--- src/rtl/imem_sync.sv ---
`timescale 1ns/1ps
`default_nettype none
// ============================================================================
// imem_sync : instruction memory with registered ready/valid fetch port and a
//             byte-strobed load port. Optional stored parity: IMEM_PARITY_EN.
// Revision  : 1.0
// ============================================================================
module imem_sync #(
    parameter int DATA_W   = 32,
    parameter int DEPTH    = 64,
    parameter int ADDR_W   = 8,
    parameter int READ_LAT = 1
) (
    input  logic                  clk,
    input  logic                  rst_n,
    input  logic                  rd_req_i,
    input  logic [ADDR_W-1:0]     rd_addr_i,
    output logic                  rd_ready_o,
    output logic                  rd_valid_o,
    output logic [DATA_W-1:0]     rd_data_o,
    output logic                  rd_fault_o,
    output logic                  rd_perr_o,
    input  logic                  wr_en_i,
    input  logic [ADDR_W-1:0]     wr_addr_i,
    input  logic [DATA_W/8-1:0]   wr_be_i,
    input  logic [DATA_W-1:0]     wr_data_i,
    output logic                  wr_fault_o,
    input  logic                  par_inj_i
);

    localparam int c_bytes  = DATA_W / 8;
    localparam int c_off_w  = (c_bytes > 1) ? $clog2(c_bytes) : 0;
    localparam int c_mem_aw = (DEPTH > 1) ? $clog2(DEPTH) : 1;
`ifdef IMEM_PARITY_EN
    localparam int c_store_w = DATA_W + 1;
`else
    localparam int c_store_w = DATA_W;
`endif
    localparam logic [ADDR_W-1:0] c_off_mask = ADDR_W'((1 << c_off_w) - 1);
    localparam logic [ADDR_W:0]   c_depth    = (ADDR_W + 1)'(DEPTH);
    localparam logic [1:0]        c_cnt_init = 2'((READ_LAT > 1) ? READ_LAT - 2 : 0);

    typedef enum logic [1:0] {
        IDLE = 2'd0,
        WAIT = 2'd1,
        RESP = 2'd2
    } state_t;

    logic [c_store_w-1:0] mem_q [DEPTH];

    state_t              state_q, state_d;
    logic [1:0]          cnt_q, cnt_d;
    logic [DATA_W-1:0]   pend_data_q, pend_data_d;
    logic                pend_fault_q, pend_fault_d;
    logic                pend_perr_q, pend_perr_d;
    logic [DATA_W-1:0]   rd_data_q, rd_data_d;
    logic                rd_fault_q, rd_fault_d;
    logic                rd_perr_q, rd_perr_d;
    logic                wr_fault_q, wr_fault_d;

    logic [ADDR_W-1:0]    w_rd_idx;
    logic                 w_rd_bad;
    logic [c_store_w-1:0] w_rd_word;
    logic [DATA_W-1:0]    w_rd_data;
    logic                 w_rd_perr;
    logic                 w_accept;

    logic [ADDR_W-1:0]    w_wr_idx;
    logic                 w_wr_bad;
    logic                 w_wr_ok;
    logic [DATA_W-1:0]    w_wr_old;
    logic [DATA_W-1:0]    w_wr_merged;
    logic [c_store_w-1:0] w_wr_word;

    // Fetch-side decode; the array is sampled combinationally so a same-edge
    // write to the same word is seen by the read as its pre-write contents.
    always_comb begin
        w_rd_idx  = rd_addr_i >> c_off_w;
        w_rd_bad  = ((rd_addr_i & c_off_mask) != '0) || ({1'b0, w_rd_idx} >= c_depth);
        w_rd_word = mem_q[w_rd_idx[c_mem_aw-1:0]];
        w_rd_data = w_rd_bad ? '0 : w_rd_word[DATA_W-1:0];
`ifdef IMEM_PARITY_EN
        w_rd_perr = !w_rd_bad && (^w_rd_word);
`else
        w_rd_perr = 1'b0;
`endif
    end

    always_comb begin
        w_wr_idx    = wr_addr_i >> c_off_w;
        w_wr_bad    = ((wr_addr_i & c_off_mask) != '0) || ({1'b0, w_wr_idx} >= c_depth);
        w_wr_ok     = wr_en_i && !w_wr_bad;
        w_wr_old    = mem_q[w_wr_idx[c_mem_aw-1:0]][DATA_W-1:0];
        w_wr_merged = w_wr_old;
        for (int b = 0; b < c_bytes; b++) begin
            if (wr_be_i[b]) begin
                w_wr_merged[b*8 +: 8] = wr_data_i[b*8 +: 8];
            end
        end
`ifdef IMEM_PARITY_EN
        // Parity covers the whole merged word so partial writes stay consistent.
        w_wr_word = {(^w_wr_merged) ^ par_inj_i, w_wr_merged};
`else
        w_wr_word = w_wr_merged;
`endif
    end

`ifndef IMEM_PARITY_EN
    logic w_unused_par;
    assign w_unused_par = par_inj_i;
`endif

    always_ff @(posedge clk) begin
        if (w_wr_ok) begin
            mem_q[w_wr_idx[c_mem_aw-1:0]] <= w_wr_word;
        end
    end

    always_comb begin
        state_d      = state_q;
        cnt_d        = cnt_q;
        pend_data_d  = pend_data_q;
        pend_fault_d = pend_fault_q;
        pend_perr_d  = pend_perr_q;
        rd_data_d    = rd_data_q;
        rd_fault_d   = rd_fault_q;
        rd_perr_d    = rd_perr_q;
        wr_fault_d   = wr_en_i && w_wr_bad;
        w_accept     = 1'b0;

        case (state_q)
            IDLE, RESP: begin
                if (rd_req_i) begin
                    w_accept = 1'b1;
                    state_d  = (READ_LAT == 1) ? RESP : WAIT;
                    cnt_d    = c_cnt_init;
                end else begin
                    state_d  = IDLE;
                end
            end
            WAIT: begin
                if (cnt_q == 2'd0) begin
                    state_d    = RESP;
                    rd_data_d  = pend_data_q;
                    rd_fault_d = pend_fault_q;
                    rd_perr_d  = pend_perr_q;
                end else begin
                    cnt_d = cnt_q - 2'd1;
                end
            end
            default: state_d = IDLE;
        endcase

        if (w_accept) begin
            pend_data_d  = w_rd_data;
            pend_fault_d = w_rd_bad;
            pend_perr_d  = w_rd_perr;
            // Single-cycle latency enters RESP on the accept edge itself.
            if (READ_LAT == 1) begin
                rd_data_d  = w_rd_data;
                rd_fault_d = w_rd_bad;
                rd_perr_d  = w_rd_perr;
            end
        end
    end

    always_ff @(posedge clk or negedge rst_n) begin
        if (!rst_n) begin
            state_q      <= IDLE;
            cnt_q        <= 2'd0;
            pend_data_q  <= '0;
            pend_fault_q <= 1'b0;
            pend_perr_q  <= 1'b0;
            rd_data_q    <= '0;
            rd_fault_q   <= 1'b0;
            rd_perr_q    <= 1'b0;
            wr_fault_q   <= 1'b0;
        end else begin
            state_q      <= state_d;
            cnt_q        <= cnt_d;
            pend_data_q  <= pend_data_d;
            pend_fault_q <= pend_fault_d;
            pend_perr_q  <= pend_perr_d;
            rd_data_q    <= rd_data_d;
            rd_fault_q   <= rd_fault_d;
            rd_perr_q    <= rd_perr_d;
            wr_fault_q   <= wr_fault_d;
        end
    end

    assign rd_ready_o = (state_q != WAIT);
    assign rd_valid_o = (state_q == RESP);
    assign rd_data_o  = rd_data_q;
    assign rd_fault_o = rd_fault_q;
    assign rd_perr_o  = rd_perr_q;
    assign wr_fault_o = wr_fault_q;

endmodule
`default_nettype wire

--- config.mk ---
export PLATFORM = asap7
export DESIGN_NAME = imem_sync
export DESIGN_NICKNAME = d
export VERILOG_FILES = /design/src/rtl/imem_sync.sv
export SDC_FILE = /design/constraint.sdc
export NUM_CORES = 2
export LEC_CHECK = 0
export ABC_AREA = 1
export BUFFER_PORTS_ARGS = -buffer_cell BUFx3_ASAP7_75t_R
export CORE_AREA = 2 2 57.8 80.3
export CORNER = TC
export DETAILED_ROUTE_END_ITERATION = 8
export DIE_AREA = 0 0 59.8 82.3
export GPL_TIMING_DRIVEN = 1
export PLACE_DENSITY_LB_ADDON = 0.25
export SYNTH_ARGS = -nofsm -noshare
export SYNTH_HDL_FRONTEND = slang
export SYNTH_SLANG_ARGS = --single-unit
--- constraint.sdc ---
# times in ps, capacitances in fF
create_clock -name clk -period 270 [get_ports clk]
set_input_delay 54 -clock clk [delete_from_list [all_inputs] [get_ports clk]]
set_output_delay 54 -clock clk [all_outputs]
set_load 1 [all_outputs]
## Yosys cells after proc, flatten, opt, wreduce, memory -nomap -nowiden

Memories as Yosys holds them, arrays and structs flattened.
Cells that the tools add are included.

| word-level totals | value |
|---|---|
| RAM bits | 2048 |
| input bits | 57 |
| output and inout port bits | 37 |
| logic and storage cells | 65 |
| register bits | 72 |
| memories | 1 |

| cells by class | value |
|---|---|
| equal/unequal tests | 10 |
| muxes and demuxes | 24 |
| add/sub/neg operators | 1 |
| reductions and logical operators | 19 |
| order comparisons | 2 |

Memories:

| memory | words | bits a word | read ports | clocked after memory_dff | wr ports | RTL line | text |
|---|---|---|---|---|---|---|---|
| mem_q | 64 | 32 | 1 | 0 | 1 | 49 | `logic [c_store_w-1:0] mem_q [DEPTH];` |

Operator list:

| cell | number |
|---|---|
| 2-to-1 mux 32 bit | 4 |
| 2-to-1 mux 8 bit | 4 |
| nonzero test 8 bit | 2 |
| greater-or-equal comparator 6 x 7 -> 1 bit (second input constant) | 2 |
| 2-to-1 mux 1 bit | 10 |
| AND reduction 2 bit | 5 |
| 2-to-1 mux 2 bit | 4 |
| case mux 2 bit (2 select lines) | 2 |
| != test 2 bit (second input constant) | 3 |
| nonzero test 2 bit | 3 |
| zero test 2 bit | 2 |
| != test 1 bit (second input constant) | 4 |
| AND reduction 3 bit | 1 |
| == test 2 x 1 -> 1 bit (second input constant) | 1 |
| == test 2 bit (second input constant) | 1 |
| logical AND 1 bit | 2 |
| logical OR 1 bit | 2 |
| != test 2 x 1 -> 1 bit (second input constant) | 1 |
| OR reduction 2 bit | 1 |
| subtractor 2 x 1 -> 2 bit (second input constant) | 1 |
| zero test 1 bit | 1 |

## Longest topological paths before layout

| depth | value |
|---|---|
| depth in word-level cells | 7 |
| depth in mapped cells | 12 |
| depth with buffers taken out | 9 |

## Least setup slack after synthesis

No wires, ideal clock.

| timing path | value |
|---|---|
| kind | in2reg |
| start | in rd_addr_i[2] |
| end | reg rd_data_q[19], in the netlist rd_data_o[19] |
| cell stages on the path | 11 |
| path buffers | 4 |
| data required time | 245.6 ps |
| setup time | 24.4 ps |
| slack | -8.2 ps |
| arrival time | 253.9 ps |
| cell sequence | BUFx6f > BUFx4f > BUFx3 > BUFx3 > AOI21x1 > OAI21x1 > AOI21x1 > OAI21x1 > AOI21x1 > NOR2x1 > OAI21x1 |

| on the way | value |
|---|---|
| word-level cells in the longest chain between the ends | 4 |
| elaborated cells between the ends (all ways) | 5 |
| those cells by class | order compare: 1; mux: 2; reduce/logical: 1; memory: 1 |

Ends and longest elaborated chain:

| what | RTL line | text |
|---|---|---|
| from (decl) | 17 | `input logic [ADDR_W-1:0] rd_addr_i,` |
| branches (longest 2 deep; another with memory read (64 x 32 bit)) | -- |  |
| 2-to-1 mux 32 bit (*) | 81 | `w_rd_data = w_rd_bad ? '0 : w_rd_word[DATA_W-1:0];` |
| 2-to-1 mux 32 bit (*) | 154 | `if (w_accept) begin` |
| to (signal assigned) | 184 | `rd_data_q <= rd_data_d;` |
| to (decl) | 56 | `logic [DATA_W-1:0] rd_data_q, rd_data_d;` |

Mark *: on every way between the ends.
A chain may end at the register's enable or synchronous reset.

## Worst setup path in the final report

| timing path | value |
|---|---|
| start | reg rd_data_q[15], in the netlist rd_data_o[15] |
| end | out rd_data_o[15] |

RTL lines:

| what | RTL line | text |
|---|---|---|
| to (decl) | 20 | `output logic [DATA_W-1:0] rd_data_o,` |

No word-level cell between the ends.

==> run summary <==
The sum of routed wire segments on M2 is 15800 µm. The number of warnings reported in the yosys synthesis log is 1, and the maximum achievable frequency is 3.36 GHz. At the pin with the least slew margin, the transition time is 146 ps. Via count of the routed design: 103000.

Setup repair after global routing could not meet its margin everywhere. The logs give 59800 µm for the wire length of the first global-routing pass and 24.0 ps for the worst hold slack. For the highest ir drop seen on vdd, the log shows 10.5 mV. After synthesis, the cell types taking the most area are DFFHQNx1, AO21x1, NOR2x1. The fraction of layout cells with a size suffix above 1 is 0.221, and the share of total power in sequential cells is 0.471. The run gives 0.143 as the combinational cell fraction of total power.

TritonCTS built the clock tree. The beginning of the worst register-to-register path was mem_q[27][22]$_DFFE_PP_. The power density over the cells was 12800 nW/µm²; the deepest clock path buffer count was 3. The run gives 37 as the number of endpoints failing setup at the final stage. From left edge to right edge, the die measures 59.8 µm. The H-tree was split into 3 levels.

The run finished, with violations left. The effective utilization at floorplan was 0.349. In this run the power spent charging and discharging nets is 5.42 mW. The count of inserted antenna diode cells was 0; the cell leakage power was 1560 nW.

The area of the multi-input gates is 782 µm², and the number of vias per cell after detailed routing is 7.73. In this run the clock root is driven by a BUFx16f. At the end of routability-driven placement, the weighted congestion stood at 0.589. Clock skew on the completed layout was measured at 18.2 ps. The largest total area in the synthesized netlist belongs to DFFHQNx1. After technology mapping, the gate count stands at 11700. The count of nets left with antenna violations once routing finished came out at 0. The tools report the smallest setup slack after layout as -27.5 ps.

The top fanout value on the critical path was 2. The global routing usage summed across all routing layers was 0.0998. The tools report the placeable core region as 4350 µm².

The top cell type's share of synthesized area was 0.393. In the detailed route, the total length drawn on M3 is 22300 µm. The tools report the sequential cell area as 610 µm².

Measured along the y axis, the die boundary spans 82.3 µm. For this run, the detailed router's first-pass iteration total came to 5. For the required time of the critical path, the log shows 216 ps. The total overflow left after global routing is 0. Overall power consumption after layout is estimated at 21.5 mW.

After detailed routing, the number of remaining DRC violations is 0. The post-route fraction of the period consumed by the critical path came out at 1.10. The number of global-route vias before repair was 91700. Entering global routing, the biggest net connects 65 pins. The layout has 20100 filler cells. For this run, the number of standard cells in the final layout without fillers is 13300. The layout overhead on the synthesized area is 10.3%, and the average wire per standard cell is 3.16 µm. The class of the worst hold path is primary input to async pin.

For the number of failing hold endpoints at the final stage, the log shows 0. The proportion of total power due to net switching is 0.252, and the I/O pin total is 94. In this run, the number of DRC markers left after iteration 0 of detailed routing was 1740. The per-instance average area after synthesis was 0.130 µm²; the cell count after placement was 12900. For the final standard cell area without fillers, the log shows 1680 µm². The clock group share of total power was 0.385; the CTS buffer count was 106. The critical path startpoint is rd_data_o[15]$_DFFE_PN0P_. For the part of the Yosys area used for sequential elements, the log shows 0.402. At the end of the flow, the number of nets in the layout was 12400. The tools report the internal power of the cells as 16.1 mW. The checks that failed: negative setup slack. Counting I/O delays and the setup requirement, the final critical path takes 298 ps. The synthesized netlist occupies a cell area of 1520 µm². Timing analysis after detailed placement gives a worst setup slack of -106 ps. The number of buffers inserted by port buffering was 90. The logs give 2910 µm for the M4 routed wirelength and 244 ps for the data arrival at the endpoint of the critical path.

The tools report the routed wire length as 42100 µm. The floorplan step defined a die boundary enclosing 4920 µm². The clock-pin transition on the worst setup and hold timing paths is 19 ps. The critical path launch point type was a register.

The tightest slew margin relative to the limit was 0.545; the number of rows created at floorplan was 289. The number of different library cells used by synthesis comes to 33. At the later pin of the worst-skew pair, clock insertion delay measures 124 ps. The HPWL after detailed placement is 30300 µm.

For this design, the sink count on the clock tree is 2083. Path type of the worst setup path: register to primary output. The post-synthesis register bit count is 2083. The cell area after placement is 1600 µm². STA classifies the critical path endpoint as a primary output. Across the run, the number of max-cap violations was 0. The run gives 0 as the final count of pins violating max slew.
[layout make-up]
type,instances,share of cell area
Clock inverter,39,0.00322
Multi-Input combinational cell,8120,0.467
Clock buffer,162,0.0345
Tap cell,869,0.0151
Tie cell,37,0.000966
Inverter,543,0.0151
Timing Repair Buffer,1451,0.0999
Sequential cell,2083,0.364
[cells in the final DEF, fill, tap and decap left out, drive strengths merged]
master	instances
OAI21	807
OAI22	22
NAND2	489
AND2	118
AO22	1
TIEHI	36
OA21	276
OR3	8
NOR2	2640
INV	574
BUF	1613
AO21	2447
AOI211	28
DFFHQN	2048
OR2	397
AOI21	806
AND3	50
AOI22	5
DFFASRHQN	35
TIELO	1
NOR3	22
CKINVDC	8
NAND3	4
[per-stage QoR]
stage / setup TNS [ps] / util
after floorplan: -2146 / -
after global placement: -100788 / 0.367
after detailed placement: -101397 / 0.367
after CTS: -1417 / 0.385
after global routing: -1031 / 0.385
final: -339 / 0.385
[power by group through the flow]
stage / Clock, mW / Combinational [mW] / Sequential [mW]
after floorplan: 0 / 2.45 / 10.4
after global placement: 0 / 3.00 / 10.5
after detailed placement: 0 / 3.02 / 10.5
after CTS: 8.35 / 3.09 / 10.2
after global routing: 8.60 / 3.23 / 10.1
final: 8.29 / 3.09 / 10.1
[synth_stat cells]
cell type	count
DFFASRHQNx1	35
NOR2x2	244
BUFx4f	71
TIEHIx1	1
AO21x2	6
AND3x1	50
BUFx6f	307
BUFx12f	10
BUFx2	375
BUFx3	163
NOR3x1	22
OA21x2	276
OR3x1	8
AO22x1	1
NOR2x1	2396
NAND2x1	477
BUFx5	36
INVx2	1
AO21x1	2441
TIELOx1	1
OR2x2	397
INVx1	540
OAI22x1	22
NAND2x2	12
DFFHQNx1	2048
AOI21x1	806
BUFx4	14
AND2x2	118
NAND3x1	4
OAI21x1	807
AOI211x1	28
INVx5	2
AOI22x1	5
[routing by layer]
metal	global-route usage	part of all wire
M5	0.0182	0.027
M3	0.225	0.53
M4	0.0161	0.069
M6	0	0.000048
M2	0.220	0.37
M7	0	0
[timing repair]
action                                 4_1_cts  5_1_grt
setup buffers                               24       28
hold buffers                               151        0
gates resized for setup                     50        5
setup endpoints to repair                   35       37
endpoints found under the hold margin     1924        0
pin swaps                                    0        1
[sequential cells by signal, indices dropped and copies added (netlist names)]
signal      count
state_q         1
mem_q        2048
wr_fault_o      1
rd_data_o      32
rd_fault_o      1
[kinds of logic after synthesis]
group                  synth area share
other                         0.0000576
AND/OR/NAND/NOR                   0.226
flip-flops                        0.402
AO/OA/AOI/OAI                     0.289
buffers and inverters            0.0834
[worst paths after layout]
| path | slack [ps] | endpoint | depth (start not counted) |
|---|---|---|---|
| max | -28 | rd_data_o[15] | 2 |
| min | 24 | rd_data_o[15]$_DFFE_PN0P_ | 5 |
| max reg2reg | 7 | rd_data_o[22]$_DFFE_PN0P_ | 10 |
| min reg2reg | 70 | mem_q[2][16]$_DFFE_PP_ | 2 |
| max in group asynchronous | 193 | rd_data_o[26]$_DFFE_PN0P_ | 5 |
| min in group clk | 30 | mem_q[40][15]$_DFFE_PP_ | 5 |
[worst max-delay path: stages (launching register included)]
cell and delay [ps]:
DFFASRHQNx1 67, INVx3 23, BUFx6f 26
Power figures use the tool's default switching activity.
